This run uses the IHP SG13G2 PDK with a modified .lib file. The gates' delay, capacitance and power values were changed, so the results differ from those of the original IHP SG13G2. The other PDK files (.lef, .gds, wire RC) are unchanged.

`src/rtl/data_a_pkg.sv`:
```
// Shared types and constants for the data_a input-conditioning path.
//   debounce_state_t : debounce FSM states (levels idle / checking a change)
//   DEBOUNCE_DEFAULT : default number of stable samples needed to commit a level
package data_a_pkg;

    typedef enum logic [1:0] {
        IDLE_LO  = 2'd0,
        CHECK_HI = 2'd1,
        IDLE_HI  = 2'd2,
        CHECK_LO = 2'd3
    } debounce_state_t;

    localparam int DEBOUNCE_DEFAULT = 16;

endpackage

```
`src/rtl/data_a_sync.sv`:
```
// Multi-flop synchroniser for an asynchronous level into the i_clk domain.
// Plain shift chain with nothing between stages, so any async input of the
// consumer can reuse it.
//   i_clk   : destination clock, rising edge
//   i_rst_n : asynchronous active-low reset, clears every stage
//   i_d     : asynchronous input level
//   o_q     : synchronised level (last stage)
module data_a_sync #(
    parameter int SYNC_STAGES = 2
) (
    input  logic i_clk,
    input  logic i_rst_n,
    input  logic i_d,
    output logic o_q
);

    logic [SYNC_STAGES-1:0] sync_q;
    logic [SYNC_STAGES-1:0] sync_d;

    assign sync_d = {sync_q[SYNC_STAGES-2:0], i_d};

    always_ff @(posedge i_clk or negedge i_rst_n) begin
        if (!i_rst_n) sync_q <= '0;
        else          sync_q <= sync_d;
    end

    assign o_q = sync_q[SYNC_STAGES-1];

endmodule

```
`src/rtl/data_a_debounce.sv`:
```
// Front-end conditioner for the consumer's i_data_a input: synchronises a raw
// async level, debounces it with a stability counter and emits a clean level
// plus single-cycle rise / fall / glitch pulses.
//   i_clk      : system clock, rising edge
//   i_rst_n    : asynchronous active-low reset
//   i_en       : debounce enable; low holds o_data_a and drops any pending check
//   i_data_raw : asynchronous raw level
//   o_data_a   : debounced level (registered)
//   o_rise     : one-cycle pulse on a committed 0->1
//   o_fall     : one-cycle pulse on a committed 1->0
//   o_glitch   : one-cycle pulse when a pending change is abandoned
module data_a_debounce
    import data_a_pkg::*;
#(
    parameter int SYNC_STAGES     = 2,
    parameter int DEBOUNCE_CYCLES = DEBOUNCE_DEFAULT
) (
    input  logic i_clk,
    input  logic i_rst_n,
    input  logic i_en,
    input  logic i_data_raw,
    output logic o_data_a,
    output logic o_rise,
    output logic o_fall,
    output logic o_glitch
);

    localparam int                   CNT_WIDTH = $clog2(DEBOUNCE_CYCLES);
    localparam logic [CNT_WIDTH-1:0] CNT_MAX   = CNT_WIDTH'(DEBOUNCE_CYCLES - 1);
    localparam logic [CNT_WIDTH-1:0] CNT_ONE   = CNT_WIDTH'(1);

    logic s;

    debounce_state_t      state_q, state_d;
    logic [CNT_WIDTH-1:0] cnt_q, cnt_d;
    logic                 data_q, data_d;
    logic                 rise_q, rise_d;
    logic                 fall_q, fall_d;
    logic                 glitch_q, glitch_d;

    data_a_sync #(
        .SYNC_STAGES(SYNC_STAGES)
    ) u_sync (
        .i_clk  (i_clk),
        .i_rst_n(i_rst_n),
        .i_d    (i_data_raw),
        .o_q    (s)
    );

    // The IDLE edge that first sees the new level counts as sample 1, so a
    // commit happens when the CHECK state sees its (DEBOUNCE_CYCLES)th sample.
    // A commit always lands in IDLE, which keeps pulses from ever being
    // back-to-back.
    always_comb begin
        state_d  = state_q;
        cnt_d    = cnt_q;
        data_d   = data_q;
        rise_d   = 1'b0;
        fall_d   = 1'b0;
        glitch_d = 1'b0;
        case (state_q)
            IDLE_LO: begin
                if (i_en && s) begin
                    state_d = CHECK_HI;
                    cnt_d   = CNT_ONE;
                end else begin
                    cnt_d   = '0;
                end
            end
            CHECK_HI: begin
                if (!i_en) begin
                    state_d = IDLE_LO;
                    cnt_d   = '0;
                end else if (!s) begin
                    state_d  = IDLE_LO;
                    cnt_d    = '0;
                    glitch_d = 1'b1;
                end else if (cnt_q == CNT_MAX) begin
                    state_d = IDLE_HI;
                    cnt_d   = '0;
                    data_d  = 1'b1;
                    rise_d  = 1'b1;
                end else begin
                    cnt_d   = cnt_q + CNT_ONE;
                end
            end
            IDLE_HI: begin
                if (i_en && !s) begin
                    state_d = CHECK_LO;
                    cnt_d   = CNT_ONE;
                end else begin
                    cnt_d   = '0;
                end
            end
            CHECK_LO: begin
                if (!i_en) begin
                    state_d = IDLE_HI;
                    cnt_d   = '0;
                end else if (s) begin
                    state_d  = IDLE_HI;
                    cnt_d    = '0;
                    glitch_d = 1'b1;
                end else if (cnt_q == CNT_MAX) begin
                    state_d = IDLE_LO;
                    cnt_d   = '0;
                    data_d  = 1'b0;
                    fall_d  = 1'b1;
                end else begin
                    cnt_d   = cnt_q + CNT_ONE;
                end
            end
            default: begin
                state_d = IDLE_LO;
                cnt_d   = '0;
                data_d  = 1'b0;
            end
        endcase
    end

    always_ff @(posedge i_clk or negedge i_rst_n) begin
        if (!i_rst_n) begin
            state_q  <= IDLE_LO;
            cnt_q    <= '0;
            data_q   <= 1'b0;
            rise_q   <= 1'b0;
            fall_q   <= 1'b0;
            glitch_q <= 1'b0;
        end else begin
            state_q  <= state_d;
            cnt_q    <= cnt_d;
            data_q   <= data_d;
            rise_q   <= rise_d;
            fall_q   <= fall_d;
            glitch_q <= glitch_d;
        end
    end

    assign o_data_a = data_q;
    assign o_rise   = rise_q;
    assign o_fall   = fall_q;
    assign o_glitch = glitch_q;

endmodule

```
`config.mk`:
```
export PLATFORM = ihp-sg13g2
export DESIGN_NAME = data_a_debounce
export DESIGN_NICKNAME = d
export VERILOG_FILES = /design/src/rtl/data_a_pkg.sv /design/src/rtl/data_a_sync.sv /design/src/rtl/data_a_debounce.sv
export SDC_FILE = /design/constraint.sdc
export NUM_CORES = 1
export LEC_CHECK = 0
export BUFFER_PORTS_ARGS = -buffer_cell sg13g2_buf_2
export CAP_MARGIN = 15
export CORE_AREA = 18 18 81 84
export DETAILED_ROUTE_END_ITERATION = 6
export DIE_AREA = 0 0 99 102
export HOLD_SLACK_MARGIN = 0.12
export LIB_FILES = /design/modified/sg13g2_stdcell_typ_1p20V_25C.lib
export PLACE_DENSITY_LB_ADDON = 0.1
export SYNTH_ARGS = -nofsm -noshare
export SYNTH_HDL_FRONTEND = slang
export SYNTH_SLANG_ARGS = --single-unit
```
`constraint.sdc`:
```
create_clock -name i_clk -period 3.5 [get_ports i_clk]
set_input_delay 0.175 -clock i_clk [delete_from_list [all_inputs] [get_ports i_clk]]
set_output_delay 0.175 -clock i_clk [all_outputs]
set_load 0.03 [all_outputs]
```
`ihp-sg13g2_excerpts/config.mk`:
```
# From ihp-sg13g2/config.mk (excerpt)
# A value set with ?= is a default, which the design's own settings replace.
export DONT_USE_CELLS += \
sg13g2_lgcp_1 \
sg13g2_sighold \
sg13g2_slgcp_1 \
sg13g2_dfrbp_2
export IO_PLACER_V ?= Metal2
export IO_PLACER_H ?= Metal3
export MIN_ROUTING_LAYER    ?= Metal2
export MAX_ROUTING_LAYER    ?= Metal5
```
`ihp-sg13g2_excerpts/tech.lef`:
```
# From ihp-sg13g2/lef/sg13g2_tech.lef (excerpt)
LAYER Metal1
  TYPE ROUTING ;
  DIRECTION HORIZONTAL ;
  PITCH 0.42 ;
  WIDTH 0.16 ;
END Metal1
LAYER Metal2
  TYPE ROUTING ;
  DIRECTION VERTICAL ;
  PITCH 0.48 ;
  WIDTH 0.20 ;
END Metal2
LAYER Metal3
  TYPE ROUTING ;
  DIRECTION HORIZONTAL ;
  PITCH 0.42 ;
  WIDTH 0.20 ;
END Metal3
LAYER Metal4
  TYPE ROUTING ;
  DIRECTION VERTICAL ;
  PITCH 0.48 ;
  WIDTH 0.20 ;
END Metal4
LAYER Metal5
  TYPE ROUTING ;
  DIRECTION HORIZONTAL ;
  PITCH 0.42 ;
  WIDTH 0.20 ;
END Metal5
# From ihp-sg13g2/lef/sg13g2_stdcell.lef (excerpt)
SITE CoreSite
  CLASS CORE ;
  SIZE 0.48 BY 3.78 ;
END CoreSite
```
`ihp-sg13g2_excerpts/setRC.tcl`:
```
# From ihp-sg13g2/setRC.tcl (excerpt)
# kohm/um and pF/um, for estimates until the routed wires are extracted.
set_layer_rc -layer Metal2 -resistance 2.53519E-03 -capacitance 1.69121E-04
set_layer_rc -layer Metal3 -resistance 1.54329E-03 -capacitance 1.82832E-04
set_layer_rc -layer Metal4 -resistance 6.31424E-04 -capacitance 1.66454E-04
set_layer_rc -layer Metal5 -resistance 6.84051E-04 -capacitance 8.57431E-05
set_wire_rc -signal -resistance 2.07259E-03 -capacitance 1.73072E-04
set_wire_rc -clock -resistance 2.48603E-03 -capacitance 1.44812E-04
```
`ihp-sg13g2_excerpts/modified/cells.lib`:
```
/* Modified .lib (not the original IHP SG13G2 values) */
/* An excerpt, not the whole library; the values are the modified ones that the flow read. Cells:
   for some kinds of gate, the type with the most total area after synthesis (run 1). Some cells of
   the worst setup path after layout (run 1) are included. Some of that path's arcs have their delay
   table, with only the index points near the path's slews and loads. Of an arc's conditions, only
   those that set its delay on the path are kept. Further tables are examples, with their first few
   index points only. Other cells, attributes and tables are omitted. */
/* /design/modified/sg13g2_stdcell_typ_1p20V_25C.lib (modified) */
library (sg13g2_stdcell_typ_1p20V_25C) {
  delay_model : table_lookup;
  capacitive_load_unit (1,pf);
  leakage_power_unit : "1pW";
  time_unit : "1ns";
  voltage_unit : "1V";
  nom_voltage : 1.2;
  power_lut_template (POWER_7x7ds1) {
    variable_1 : input_transition_time;
    variable_2 : total_output_net_capacitance;
  }
  lu_table_template (TIMING_DELAY_7x7ds1) {
    variable_1 : input_net_transition;
    variable_2 : total_output_net_capacitance;
  }
  power_lut_template (passive_POWER_7x1ds1) {
    variable_1 : input_transition_time;
  }
  cell (sg13g2_a21oi_1) {
    area : 9.072;
    cell_leakage_power : 84.713;
    pin (Y) {
      direction : "output";
      function : "!((A1*A2)+B1)";
      timing () {
        related_pin : "A1";
        timing_sense : negative_unate;
        timing_type : combinational;
        cell_rise (TIMING_DELAY_7x7ds1) {
          index_1 ("0.0186, 0.0966, 0.174");
          index_2 ("0.001, 0.0234, 0.039");
          values ( \
            "0.0924131, 0.352045, 0.52941", \
            "0.143116, 0.415989, 0.594189", \
            "0.170871, 0.46975, 0.650218" \
          );
        }
      }
      internal_power () {
        related_pin : "B1";
        rise_power (POWER_7x7ds1) {
          index_1 ("0.0186, 0.0966, 0.174");
          index_2 ("0.001, 0.0234, 0.039");
          values ( \
            "0.00171973, 0.00206285, 0.0020312", \
            "0.00167415, 0.00187201, 0.00190884", \
            "0.00179224, 0.00181331, 0.00185893" \
          );
        }
      }
    }
    pin (A1) {
      direction : "input";
      capacitance : 0.00325503;
      rise_capacitance : 0.00322479;
      fall_capacitance : 0.00328527;
    }
    pin (A2) {
      direction : "input";
      capacitance : 0.00329345;
      rise_capacitance : 0.00334349;
      fall_capacitance : 0.00324341;
    }
    pin (B1) {
      direction : "input";
      capacitance : 0.00310855;
      rise_capacitance : 0.0031847;
      fall_capacitance : 0.00303241;
    }
  }
  cell (sg13g2_and4_1) {
    area : 14.5152;
    cell_leakage_power : 85.069;
    pin (X) {
      direction : "output";
      function : "(A*B*C*D)";
      timing () {
        related_pin : "A";
        timing_sense : positive_unate;
        timing_type : combinational;
        cell_rise (TIMING_DELAY_7x7ds1) {
          index_1 ("0.0186, 0.0966, 0.174");
          index_2 ("0.001, 0.0234");
          values ( \
            "0.124023, 0.214348", \
            "0.156807, 0.24788", \
            "0.183583, 0.275656" \
          );
        }
      }
    }
    pin (A) {
      direction : "input";
      capacitance : 0.00213279;
      rise_capacitance : 0.00212076;
      fall_capacitance : 0.00214483;
    }
    pin (B) {
      direction : "input";
      capacitance : 0.00224621;
      rise_capacitance : 0.00227723;
      fall_capacitance : 0.00221518;
    }
    pin (C) {
      direction : "input";
      capacitance : 0.00224207;
      rise_capacitance : 0.00228147;
      fall_capacitance : 0.00220267;
    }
    pin (D) {
      direction : "input";
      capacitance : 0.00224924;
      rise_capacitance : 0.00229713;
      fall_capacitance : 0.00220133;
    }
  }
  cell (sg13g2_dfrbpq_1) {
    area : 48.9888;
    cell_leakage_power : 408.413;
    pin (Q) {
      direction : "output";
      function : "IQ";
      timing () {
        related_pin : "CLK";
        timing_sense : non_unate;
        timing_type : rising_edge;
        cell_rise (TIMING_DELAY_7x7ds1) {
          index_1 ("0.0966, 0.174");
          index_2 ("0.001, 0.0234, 0.039");
          values ( \
            "0.347051, 0.464867, 0.54261", \
            "0.392998, 0.510598, 0.588321" \
          );
        }
      }
    }
    pin (CLK) {
      direction : "input";
      capacitance : 0.00221574;
      rise_capacitance : 0.00237548;
      fall_capacitance : 0.00202938;
      internal_power () {
        rise_power (passive_POWER_7x1ds1) {
          index_1 ("0.0186, 0.0966");
          values ( \
            "0.0100526, 0.00970106" \
          );
        }
      }
    }
    pin (D) {
      direction : "input";
      capacitance : 0.0011357;
      rise_capacitance : 0.00112762;
      fall_capacitance : 0.00114378;
    }
    pin (RESET_B) {
      direction : "input";
      capacitance : 0.00406933;
      rise_capacitance : 0.00407727;
      fall_capacitance : 0.0040627;
    }
    ff (IQ,IQN) {
      clear : "RESET_B'";
      clocked_on : "CLK";
      next_state : "D";
    }
  }
  cell (sg13g2_inv_1) {
    area : 5.4432;
    cell_leakage_power : 57.3329;
    pin (Y) {
      direction : "output";
      function : "!(A)";
      timing () {
        related_pin : "A";
        timing_sense : negative_unate;
        timing_type : combinational;
        cell_rise (TIMING_DELAY_7x7ds1) {
          index_1 ("0.0186, 0.0966");
          index_2 ("0.001, 0.0234");
          values ( \
            "0.0228268, 0.0942356", \
            "0.0442151, 0.141391" \
          );
        }
      }
    }
    pin (A) {
      direction : "input";
      capacitance : 0.00229396;
      rise_capacitance : 0.00233536;
      fall_capacitance : 0.00225257;
    }
  }
  cell (sg13g2_mux2_1) {
    area : 18.144;
    cell_leakage_power : 216.778;
    pin (X) {
      direction : "output";
      function : "(!S*A0)+(S*A1)";
      timing () {
        related_pin : "S";
        timing_sense : negative_unate;
        timing_type : combinational;
        when : "(A0 * !A1)";
        cell_fall (TIMING_DELAY_7x7ds1) {
          index_1 ("0.0186, 0.0966, 0.174");
          index_2 ("0.001, 0.0234");
          values ( \
            "0.259195, 0.382759", \
            "0.321625, 0.445054", \
            "0.361407, 0.484616" \
          );
        }
      }
    }
    pin (A0) {
      direction : "input";
      capacitance : 0.00305861;
      rise_capacitance : 0.00310531;
      fall_capacitance : 0.00301189;
    }
    pin (A1) {
      direction : "input";
      capacitance : 0.00317307;
      rise_capacitance : 0.00321959;
      fall_capacitance : 0.00312655;
    }
    pin (S) {
      direction : "input";
      capacitance : 0.00555534;
      rise_capacitance : 0.00560625;
      fall_capacitance : 0.00550443;
    }
  }
  cell (sg13g2_nand2_1) {
    area : 7.2576;
    cell_leakage_power : 39.8103;
    pin (Y) {
      direction : "output";
      function : "!(A*B)";
    }
    pin (A) {
      direction : "input";
      capacitance : 0.00337654;
      rise_capacitance : 0.00342534;
      fall_capacitance : 0.00332774;
    }
    pin (B) {
      direction : "input";
      capacitance : 0.0034844;
      rise_capacitance : 0.00362236;
      fall_capacitance : 0.00334643;
    }
  }
  cell (sg13g2_nand4_1) {
    area : 10.8864;
    pin (Y) {
      direction : "output";
      function : "!(A*B*C*D)";
      timing () {
        related_pin : "B";
        timing_sense : negative_unate;
        timing_type : combinational;
        cell_fall (TIMING_DELAY_7x7ds1) {
          index_1 ("0.174, 0.3294, 0.6408");
          index_2 ("0.001, 0.0234, 0.039");
          values ( \
            "0.143265, 0.386378, 0.539937", \
            "0.176288, 0.454867, 0.614835", \
            "0.222767, 0.568529, 0.747331" \
          );
        }
      }
    }
    pin (A) {
      direction : "input";
      capacitance : 0.00335911;
      rise_capacitance : 0.00339589;
      fall_capacitance : 0.00332231;
    }
    pin (B) {
      direction : "input";
      capacitance : 0.0035221;
      rise_capacitance : 0.00363517;
      fall_capacitance : 0.00340902;
    }
    pin (C) {
      direction : "input";
      capacitance : 0.00354401;
      rise_capacitance : 0.00367195;
      fall_capacitance : 0.00341607;
    }
    pin (D) {
      direction : "input";
      capacitance : 0.00350923;
      rise_capacitance : 0.00365189;
      fall_capacitance : 0.00336658;
    }
  }
  cell (sg13g2_nor2_1) {
    area : 7.2576;
    cell_leakage_power : 66.3388;
    pin (Y) {
      direction : "output";
      function : "!(A+B)";
    }
    pin (A) {
      direction : "input";
      capacitance : 0.00276702;
      rise_capacitance : 0.00274108;
      fall_capacitance : 0.00279295;
    }
    pin (B) {
      direction : "input";
      capacitance : 0.00265634;
      rise_capacitance : 0.00272342;
      fall_capacitance : 0.00258926;
    }
  }
  cell (sg13g2_nor2_2) {
    area : 10.8864;
    pin (Y) {
      direction : "output";
      function : "!(A+B)";
      timing () {
        related_pin : "B";
        timing_sense : negative_unate;
        timing_type : combinational;
        cell_rise (TIMING_DELAY_7x7ds1) {
          index_1 ("0.174, 0.3294");
          index_2 ("0.001, 0.0234");
          values ( \
            "0.0758181, 0.197168", \
            "0.0936867, 0.250096" \
          );
        }
      }
    }
    pin (A) {
      direction : "input";
      capacitance : 0.00528102;
      rise_capacitance : 0.00523942;
      fall_capacitance : 0.00532263;
    }
    pin (B) {
      direction : "input";
      capacitance : 0.00509993;
      rise_capacitance : 0.00523352;
      fall_capacitance : 0.00496633;
    }
  }
  cell (sg13g2_xor2_1) {
    area : 14.5152;
    cell_leakage_power : 133.068;
    pin (X) {
      direction : "output";
      function : "(A^B)";
      timing () {
        related_pin : "A";
        timing_sense : non_unate;
        timing_type : combinational;
        cell_rise (TIMING_DELAY_7x7ds1) {
          index_1 ("0.0186, 0.0966");
          index_2 ("0.001, 0.0234");
          values ( \
            "0.0816294, 0.265027", \
            "0.121402, 0.311036" \
          );
        }
      }
      internal_power () {
        related_pin : "B";
        rise_power (POWER_7x7ds1) {
          index_1 ("0.0186, 0.0966");
          index_2 ("0.001, 0.0234, 0.039");
          values ( \
            "0.00712469, 0.00670488, 0.00648784", \
            "0.00642598, 0.00637032, 0.00623009" \
          );
        }
      }
    }
    pin (A) {
      direction : "input";
      capacitance : 0.00499838;
      rise_capacitance : 0.00505788;
      fall_capacitance : 0.00493889;
    }
    pin (B) {
      direction : "input";
      capacitance : 0.00446798;
      rise_capacitance : 0.00453859;
      fall_capacitance : 0.00439737;
    }
  }
}
```
The following results are with the modified .lib, not the original.
=== Yosys cells after proc, flatten, opt, wreduce, memory -nomap -nowiden ===
Cells that the tools add are included.

* Word-level logic and storage cells: 65
* Register bits after elaboration: 12
* Output and inout bits: 4
* Input port bits: 4

* Reduce and logical (&&, ||, !) cells: 7
* Multiplexer cells: 36
* Add/sub/neg operators: 1
* Equality and inequality tests: 14

{| class="wikitable"
|+ Operator list
! kind !! number
|-
| $mux 4 || 5
|-
| $mux 1 || 19
|-
| $mux 2 || 8
|-
| $pmux 4 s4 || 1
|-
| $ne 2x2->1 const B || 7
|-
| $pmux 2 s4 || 1
|-
| $reduce_and 7->1 || 1
|-
| $add 4x1->4 const B || 1
|-
| $eq 2x2->1 const B || 2
|-
| $eq 4x4->1 const B || 1
|-
| $ne 4x3->1 const B || 1
|-
| $ne 4x4->1 const B || 1
|-
| $pmux 1 s2 || 2
|-
| $reduce_and 4->1 || 1
|-
| $eq 2x1->1 const B || 1
|-
| $logic_and 1x1->1 || 2
|-
| $logic_not 2->1 || 1
|-
| $ne 2x1->1 const B || 1
|-
| $reduce_bool 2->1 || 1
|-
| $logic_not 1->1 || 1
|}

=== Longest topological paths before layout ===
Gate-level depths: netlist (run 1).

* Depth after elaboration: 5
* Mapped depth: 3
* Gate-level depth less buffers: 3

=== Hierarchy ===
Synthesis (run 1) repeated with hierarchy kept, for this count alone.

* Cell total of the unflattened synthesis: 39
* Area, all modules: 856.4 um^2

{| class="wikitable"
|+ Modules (own cells, without submodules)
! module !! times used !! cells each !! sequential area each (um^2) !! area each (um^2)
|-
| data_a_debounce || 1 || 37 || 489.9 || 758.4
|-
| data_a_sync || 1 || 2 || 98.0 || 98.0
|}

=== Least setup slack after synthesis (run 1) ===
Ideal clock, no wire load.

* Path type: reg2reg
* Start point: register cnt_q[0]
* End point: register state_q[1]
* Data arrival time: 1.009 ns
* Setup slack: 2.255 ns
* Stages on the path, launching flop included: 4
* Data required time: 3.263 ns
* Setup time: 0.237 ns
* Period minus slack after synthesis: 1.245 ns
* Buffers on the path: 0
* Cell sequence: dfrbpq_1 > nand4_1 > nor2_2 > mux2_1

* Cells in the longest elaborated chain, start to end: 3
* Elaborated cells between the ends (all ways): 4
* Classes of those cells: 3 x eq/ne; 1 x reduce/logical

{| class="wikitable"
|+ Ends and longest elaborated chain
! item !! line !! RTL
|-
| start: declaration || data_a_debounce.sv:35 || <nowiki>logic [CNT_WIDTH-1:0] cnt_q, cnt_d;</nowiki>
|-
| start signal: assignment || data_a_debounce.sv:130 || <nowiki>cnt_q <= cnt_d;</nowiki>
|-
| $eq 4x4->1 * || data_a_debounce.sv:78, data_a_debounce.sv:103 ||
|-
| $ne 4x4->1 (no line) or $ne 4x3->1 (tied branches) || n/a ||
|-
| $reduce_and 4->1 (no line) * || n/a ||
|-
| end signal: assignment || data_a_debounce.sv:129 || <nowiki>state_q <= state_d;</nowiki>
|-
| end: declaration || data_a_debounce.sv:34 || <nowiki>debounce_state_t state_q, state_d;</nowiki>
|}

Every way passes the cells marked *; elsewhere a longest branch is shown, timed or not.
A chain may end at the register's enable or synchronous reset.

=== Final worst setup path (run 1) ===
Same ends and word-level chain as after synthesis.

=== Cells and area after synthesis (run 1), for the excerpt's cell types ===
{| class="wikitable"
|+ Cells by type
! cell type !! number !! total area (um^2)
|-
| dfrbpq_1 || 12 || 587.9
|-
| xor2_1 || 3 || 43.5
|-
| a21oi_1 || 4 || 36.3
|-
| nand2_1 || 4 || 29.0
|-
| nor2_1 || 4 || 29.0
|-
| mux2_1 || 1 || 18.1
|-
| and4_1 || 1 || 14.5
|-
| nand4_1 || 1 || 10.9
|-
| nor2_2 || 1 || 10.9
|-
| inv_1 || 1 || 5.4
|-
| types not in the excerpt (6) || 6 || 65.3
|-
| all cells || 38 || 851.0
|}

=== Slew, load and delay along the final worst setup path (run 1) ===
Extracted parasitics: loads include the wires, and delays are computed at the effective capacitance, not at the whole load.

* Path type: reg2reg
* Clock arrival at the launching flip-flop: 0.2600 ns

{| class="wikitable"
|+ Arcs
! cell type !! pins !! edges !! input wire delay (ns) !! input transition (ns) !! fanout !! load capacitance (pF) !! arc delay (ns) !! output arrival (ns)
|-
| dfrbpq_1 || CLK to Q || rise to rise || 0.0000 || 0.0996 || 6 || 0.0264 || 0.4814 || 0.7414
|-
| nand4_1 || B to Y || rise to fall || 0.0001 || 0.2020 || 2 || 0.0099 || 0.2486 || 0.9900
|-
| nor2_2 || B to Y || fall to rise || 0.0001 || 0.1970 || 2 || 0.0100 || 0.1293 || 1.1194
|-
| mux2_1 || S to X || rise to fall || 0.0001 || 0.1040 || 1 || 0.0023 || 0.3328 || 1.4523
|}

* Data arrival time: 1.4523 ns
* Data required time: 3.5638 ns
* Setup slack: 2.1116 ns

The following results are with the modified .lib, not the original.
==> results of run 1 <==
==> cell families after synthesis <==
group | after synthesis | synth area share (%)
flops | 12 | 69.1
compound gates | 4 | 4.26
simple gates | 16 | 17.1
xor+xnor | 4 | 6.82
buf+inv | 1 | 0.640
mux | 1 | 2.13
==> through the flow <==
stage,worst slack (ns),instance area (sq um)
after floorplan,2.25,851
final,2.11,965
after global placement,2.19,922
after global routing,2.01,965
after detailed placement,2.14,922
after CTS,2.10,965
==> layer usage <==
layer   share of wire (%)  routed length (microns)
Metal5                  0                        0
Metal2                 47                      560
Metal3                 52                      619
Metal4                1.1                       13
==> power by group <==
| part | total, uW | internal [uW] | switching (uW) |
|---|---|---|---|
| Combinational | 5.92 | 2.47 | 3.45 |
| Clock | 38.8 | 15.1 | 23.5 |
| Sequential | 169 | 168 | 1.50 |
| Total | 214 | 185 | 28.4 |
==> repair_timing <==
action                    in CTS  in global routing
hold buffers                   1                  0
hold endpoints to repair       1                  0
resized for setup              0                  0
==> final cells by class <==
class / count / area (sq um)
fill: 277 / 3040
sequential: 12 / 588
multi-input combinational: 25 / 258
timing repair buffer: 9 / 87.1
clock buffer: 3 / 27.2
inverter: 1 / 5.44
==> tightest hold or removal path: stages <==
cell and delay, ns:
sg13g2_buf_2 0.10, sg13g2_nand2_1 0.06, sg13g2_a21oi_1 0.07
==> final timing paths <==
path / slack, ns / from / endpoint
min in group asynchronous: 0.32 / i_rst_n / state_q[1]
hold reg to reg: 0.38 / u_sync.sync_q[0] / u_sync.sync_q[1]
max in group asynchronous: 2.84 / i_rst_n / state_q[0]
setup / recovery: 2.11 / cnt_q[0] / state_q[1]
hold / removal: 0.19 / i_en / state_q[0]
setup reg to reg: 2.11 / cnt_q[0] / state_q[1]
==> registers in the layout (all words and copies together), names as in the netlist <==
signal / count
u_sync.sync_q: 2
state_q: 2
o_glitch: 1
o_fall: 1
o_rise: 1
cnt_q: 4
o_data_a: 1
==> cells in the mapped netlist <==
cell type	count
sg13g2_a21oi_1	4
sg13g2_and2_1	1
sg13g2_and3_1	1
sg13g2_and4_1	1
sg13g2_dfrbpq_1	12
sg13g2_inv_1	1
sg13g2_mux2_1	1
sg13g2_nand2_1	4
sg13g2_nand3_1	1
sg13g2_nand4_1	1
sg13g2_nor2_1	4
sg13g2_nor2_2	1
sg13g2_nor3_1	1
sg13g2_nor4_1	1
sg13g2_xnor2_1	1
sg13g2_xor2_1	3
==> summary by stage, run 1 <==
Hold path
The class of the worst hold path is primary input to register. Along the worst hold path, the cell count comes to 3.

Logic synthesis
The total standard cell area after synthesis is 851 sq um. Synthesis handed over a netlist of 38 instances. sg13g2_dfrbpq_1 takes more of the synthesized area than any other cell.

For this run, the number of Yosys warnings is 1. After synthesis, the cell types taking the most area are sg13g2_dfrbpq_1 69%, sg13g2_xor2_1 5.1%, sg13g2_a21oi_1 4.3%. The flop and latch count out of synthesis is 12.

The mean area per synthesized cell is 22.4 sq um. Counting distinct cell types in the post-synthesis netlist gives 16. Sequential elements use 69.1% of the synthesized area. Counting every net in the synthesized netlist gives 42. Summed over its instances, the top area cell type makes up 69.1% of the synthesized netlist area.

Power and ir drop
Dividing total power by cell area gives a power density of 222 nW/um^2. The reported leakage power is 0.199 uW. The peak ir drop on the vdd network is 925 uV.

Power comes to 214 uW.

Timing
For the pin with the worst max-slew slack, the measured transition is 0.239 ns. The final-report hold violation count is 0. The max-fanout violation count was 0. The period utilization is 39.7%. The max-slew violation count is 0. After routing, the total negative slack on setup checks comes to 0 ns. The count of endpoints failing setup in the final report is 0. Clock skew on the completed layout was measured at 0.00955 ns. Hold timing on the final database bottoms out at a slack of 0.192 ns. The achievable clock frequency is 720 MHz.

The relative max-transition margin is 90.5%. Subtracting the final worst setup slack from the clock period gives 1.39 ns. Setup repair after global routing left no endpoint under its margin.

Global routing
The first global-routing pass estimated 1.92 mm of wire. Global routing consumed, over all layers together, 1.84% of the routing resources. Global routing finished with a remaining overflow of 0. The initial antenna violation count is 0. The global routing Metal4 resource utilization is 0%.

The global routing stage identified its most utilized layer as Metal2. The global-route track usage on Metal3 is 3.34%. The number of global-route vias before repair came to 317. The pin count of the biggest net entering global routing is 9. The routing usage on Metal2 is 4.04%.

Layout
The filler-free cell count of the finished design is 50. The library cell used most frequently in the layout, excluding fill and tap cells, is sg13g2_dfrbpq_1. The post-route netlist has 22.0% of its cells at a drive strength greater than 1. The share of the core filled with cells in the final layout is 24.1%. The top cell types in the final layout, fill and taps aside, are 12 x sg13g2_dfrbpq_1, 10 x sg13g2_buf_2, 4 x sg13g2_nand2_1, 4 x sg13g2_nor2_1, 4 x sg13g2_a21oi_1.

The growth of design area from synthesis to finish is 13.4%. The number of diodes added for antenna fixing is 0. The net total in the final layout is 56.

Routing
The detail route stage leaves a number of antenna-violating nets equal to 0. The detail-routed net length per standard cell is 23.8 microns. The wire length after detailed routing is 1.19 mm. The number of vias per cell is 6.18. In this run, the number of DRC markers left after iteration 0 of detailed routing was 21. The total number of vias is 309.

The number of remaining DRC errors is 0. The detailed-router iteration count before antenna repair is 2.

Setup path
On the critical path, the stage with the largest delay is an instance of sg13g2_dfrbpq_1. The required time of the worst setup path is 3.56 ns. The critical path's largest stage delay is 0.48 ns. The worst setup path is launched from a register.

Together, buffers and inverters on the worst path number 0. The count of cells along the worst register-to-register path is 3. In this run the number of cells on the critical path is 3.

STA classifies the critical path endpoint as a register. The category of cells accounting for the largest share of critical-path delay is flip-flops. Along the worst path, the maximum fanout reaches 6.

The path type of the worst setup path is register to register. The arrival time of data at the critical path endpoint is 1.45 ns. The critical path goes through nand4_1, nor2_2, mux2_1.

Floorplan
The area of the die is 10,100 sq um. The height of the chip is 102 microns. The I/O pin total is 8. The die is 99 microns wide. The initial utilization of the core area, before any placement, comes to 21.2%.

Across the placement rows, the number of tap cells is 0. The number of placement rows is 17. The core area is 4010 sq um.

Clocking
The count of H-tree levels built during CTS is 1. Clock tree synthesis found a total of 12 sinks. The number of post-CTS setup repair buffers is 0.

At the later pin of the worst-skew pair, clock insertion delay measures 0.26 ns. In this run the clock root is driven by a sg13g2_buf_2. TritonCTS built the clock tree. The longest clock path from root to sink contains 2 buffers. The post-CTS clock slew at the launch and capture registers of the worst setup and hold paths is 0.10 ns. The number of buffers created by CTS is 3.

Place
After detailed placement, the design holds a cell count of 46. The number of buffers added on ports is 7. The HPWL reported at the end of detailed placement is 929 microns. The placer's final routability congestion estimate is 0.470.

Status
The flow ran to the end, and the final reports show no timing, DRC or antenna violations.

Run
The count of maximum capacitance violations is 0.
No activity file was read; power rests on OpenSTA's default activity.
==> run 2, diff against run 1 <==
==> constraint.sdc (replaced) <==
create_clock -name i_clk -period 1.5 [get_ports i_clk]
set_input_delay 0.075 -clock i_clk [delete_from_list [all_inputs] [get_ports i_clk]]
set_output_delay 0.075 -clock i_clk [all_outputs]
set_load 0.03 [all_outputs]
The following results are with the modified .lib, not the original.
==> run 2 against run 1 <==
  * Cell area rose by 1.7%
  * Power increased by 130%
  * Clock skew shrank 0.0086 ns
  * Worst hold slack better by 0.038 ns
  * Sequential share of layout area is 1.0 points lower
  * Wire length is 0.34% higher
  * Critical endpoint unchanged
  * Largest power group unchanged
==> summary by stage, run 2 (synthesized netlist as in run 1, its figures left out) <==
Status
The run finished with clean final reports.

Floorplan
The number of placement rows is 17. After floorplanning, the core was sized to cover 4010 sq um. The height of the chip is 102 microns. The flow inserted 0 tap cells.

The starting density of the core is 21.2%. The die covers 10,100 sq um. Measured along the x axis, the die boundary spans 99 microns. Pin placement for this block handled 8 I/O pins.

Timing
Of the available clock period, the critical path in the final layout requires 94.4%. At the pin with the least slew margin, the transition time is 0.234 ns. The relative max-transition margin is 90.7%. Setup violations remaining at the end of the flow were counted as 0. Setup repair after global routing left no endpoint under its margin. Based on the critical path, the design can be clocked at up to 706 MHz. The max-fanout violation count was 0.

The post-route minimum period is 1.42 ns. The max-slew violation count came to 0. The final-report hold violation count is 0.

The least setup slack across all paths after layout is 0.0840 ns. The maximum clock skew at final layout is 0.000993 ns. The sum of negative setup slack is 0 ns.

Place
The minimum setup slack after placement is 0.132 ns. The HPWL reported at the end of detailed placement is 929 microns. The post-placement cell count is 46.

The number of buffers added on ports is 7. The placer's final routability congestion estimate is 0.470. The placed instances occupy a cell area of 922 sq um.

Layout
In the final layout, flip-flops and latches occupy 588 sq um. Excluding fillers, the count of instances in the completed layout stands at 51. The most frequent standard cell in the layout excluding fill and tap cells is sg13g2_dfrbpq_1. The register with the most flip-flops in the final layout is cnt_q.

The largest registers in the layout are cnt_q: 4 flops, state_q: 2 flops, u_sync.sync_q: 2 flops. Summing all non-filler instances in the final layout gives an area of 982 sq um. The number of diodes added for antenna fixing is 0. The area of the multi-input gates is 258 sq um. The post-route netlist has 21.6% of its cells at a drive strength greater than 1. The area growth from synthesis to layout is 15.4%. In the layout the commonest cells are 12 x sg13g2_dfrbpq_1, 10 x sg13g2_buf_2, 4 x sg13g2_nand2_1, 4 x sg13g2_nor2_1, 4 x sg13g2_a21oi_1. The number of flip-flops under the largest register name is 4.

The layout has 278 filler cells. The net count of the finished layout is 57.

Clocking
In this run the deepest clock path goes through 2 buffers. The TritonCTS clock tree is built. Post-CTS repair changed the size of 0 cells.

The number of hold-repair buffers added at the cts stage is 2. The sink count of the clock tree is 12. The count of H-tree levels built during CTS is 1. The post-CTS clock slew at the launch and capture registers of the worst setup and hold paths is 0.09 ns.

The number of post-CTS setup repair buffers is 0. The cell sitting at the root of the clock tree is a sg13g2_buf_2. Counting the buffers created by CTS gives 3.

For the worst-skew pair, the clock arrives at the later sink with an insertion delay of 0.25 ns.

Setup path
The critical path capture point type is a register. The slowest stage of the critical path is the sg13g2_dfrbpq_1 cell. Walking the worst path, the cells encountered are nand4_1, nor2_2, mux2_1. The start point of the critical path is cnt_q[0]. Among cell families on the critical path, the largest total delay comes from flip-flops.

The path type of the worst setup path is register to register. The required time of the worst setup path is 1.55 ns. Data arrives at the worst endpoint at 1.47 ns. The number of buffers and inverters on the critical path is 0. The largest single stage delay on the critical path is 0.48 ns. The worst register-to-register path begins at cnt_q[0]. The biggest fanout along the worst timing path is 6. STA classifies the critical path startpoint as a register.

Global routing
The number of global-route vias before repair is 303. Entering global routing, the biggest net connects 9 pins. The total overflow left after global routing is 0. The initial antenna violation count is 0. The first global-routing pass estimated 1.89 mm of wire. The aggregate global-route resource usage is 1.84%.

Power and ir drop
The peak ir drop on the vdd network is 2050 uV. The reported leakage power is 0.198 uW. Dividing total power by cell area gives a power density of 507 nW/um^2.

Routing
The wire length after detailed routing is 1.20 mm. For this block, the initial DRC count from the detailed router was 21. Dividing the detail-routed via count by the number of cells gives 5.96. Once detail routing completed, the nets flagged for antenna violations numbered 0.

The number of remaining DRC errors is 0. The first detailed-routing pass took 3 iterations. The detailed router placed 304 vias in this run. The detail-routed net length per standard cell is 23.5 microns.

Run
The tool flagged a number of max-cap violations equal to 0.

Hold path
The min-delay analysis places its worst path in the category primary input to async pin.
-- run 2: where the power goes --
part / total [uW] / internal, uW / switching (uW)
clock network: 88.0 / 35.2 / 52.6
logic: 15.0 / 6.99 / 8.02
registers: 395 / 391 / 3.57
total: 498 / 434 / 64.2
-- run 2: final timing paths --
kind / end / slack (ns) / depth (start not counted)
max: state_q[1] / 0.08 / 3
min: u_sync.sync_q[0] / 0.23 / 1
max reg2reg: state_q[1] / 0.08 / 3
min reg2reg: u_sync.sync_q[1] / 0.38 / 0
max in group asynchronous: state_q[0] / 0.93 / 2
min in group i_clk: u_sync.sync_q[1] / 0.38 / 0
-- run 2: area by class of cell --
cell class | instances | area share (%)
flip-flops and latches | 12 | 59.9
multi-input cells | 25 | 26.2
inverters | 1 | 0.555
repair buffers | 10 | 10.5
clock buffers | 3 | 2.77
-- run 2: through the flow --
| step | util [%] | hold slack, ns | power (uW) |
|---|---|---|---|
| 2_1_floorplan | - | 0.133 | 409 |
| 3_3_place_gp | 23.0 | 0.233 | 417 |
| 3_5_place_dp | 23.0 | 0.231 | 418 |
| 4_1_cts | 24.5 | 0.228 | 504 |
| 5_1_grt | 24.5 | 0.212 | 520 |
| 6_report | 24.5 | 0.229 | 498 |
-- run 2: routing by layer --
metal | up-vias | global-route usage, % | routed length [microns] | share of wire, %
Metal5 | - | 0 | 0 | 0
Metal4 | 0 | 0 | 19 | 1.6
Metal3 | 4 | 3.46 | 612 | 51
Metal2 | 134 | 3.90 | 563 | 47
Metal1 | 166 | - | - | -
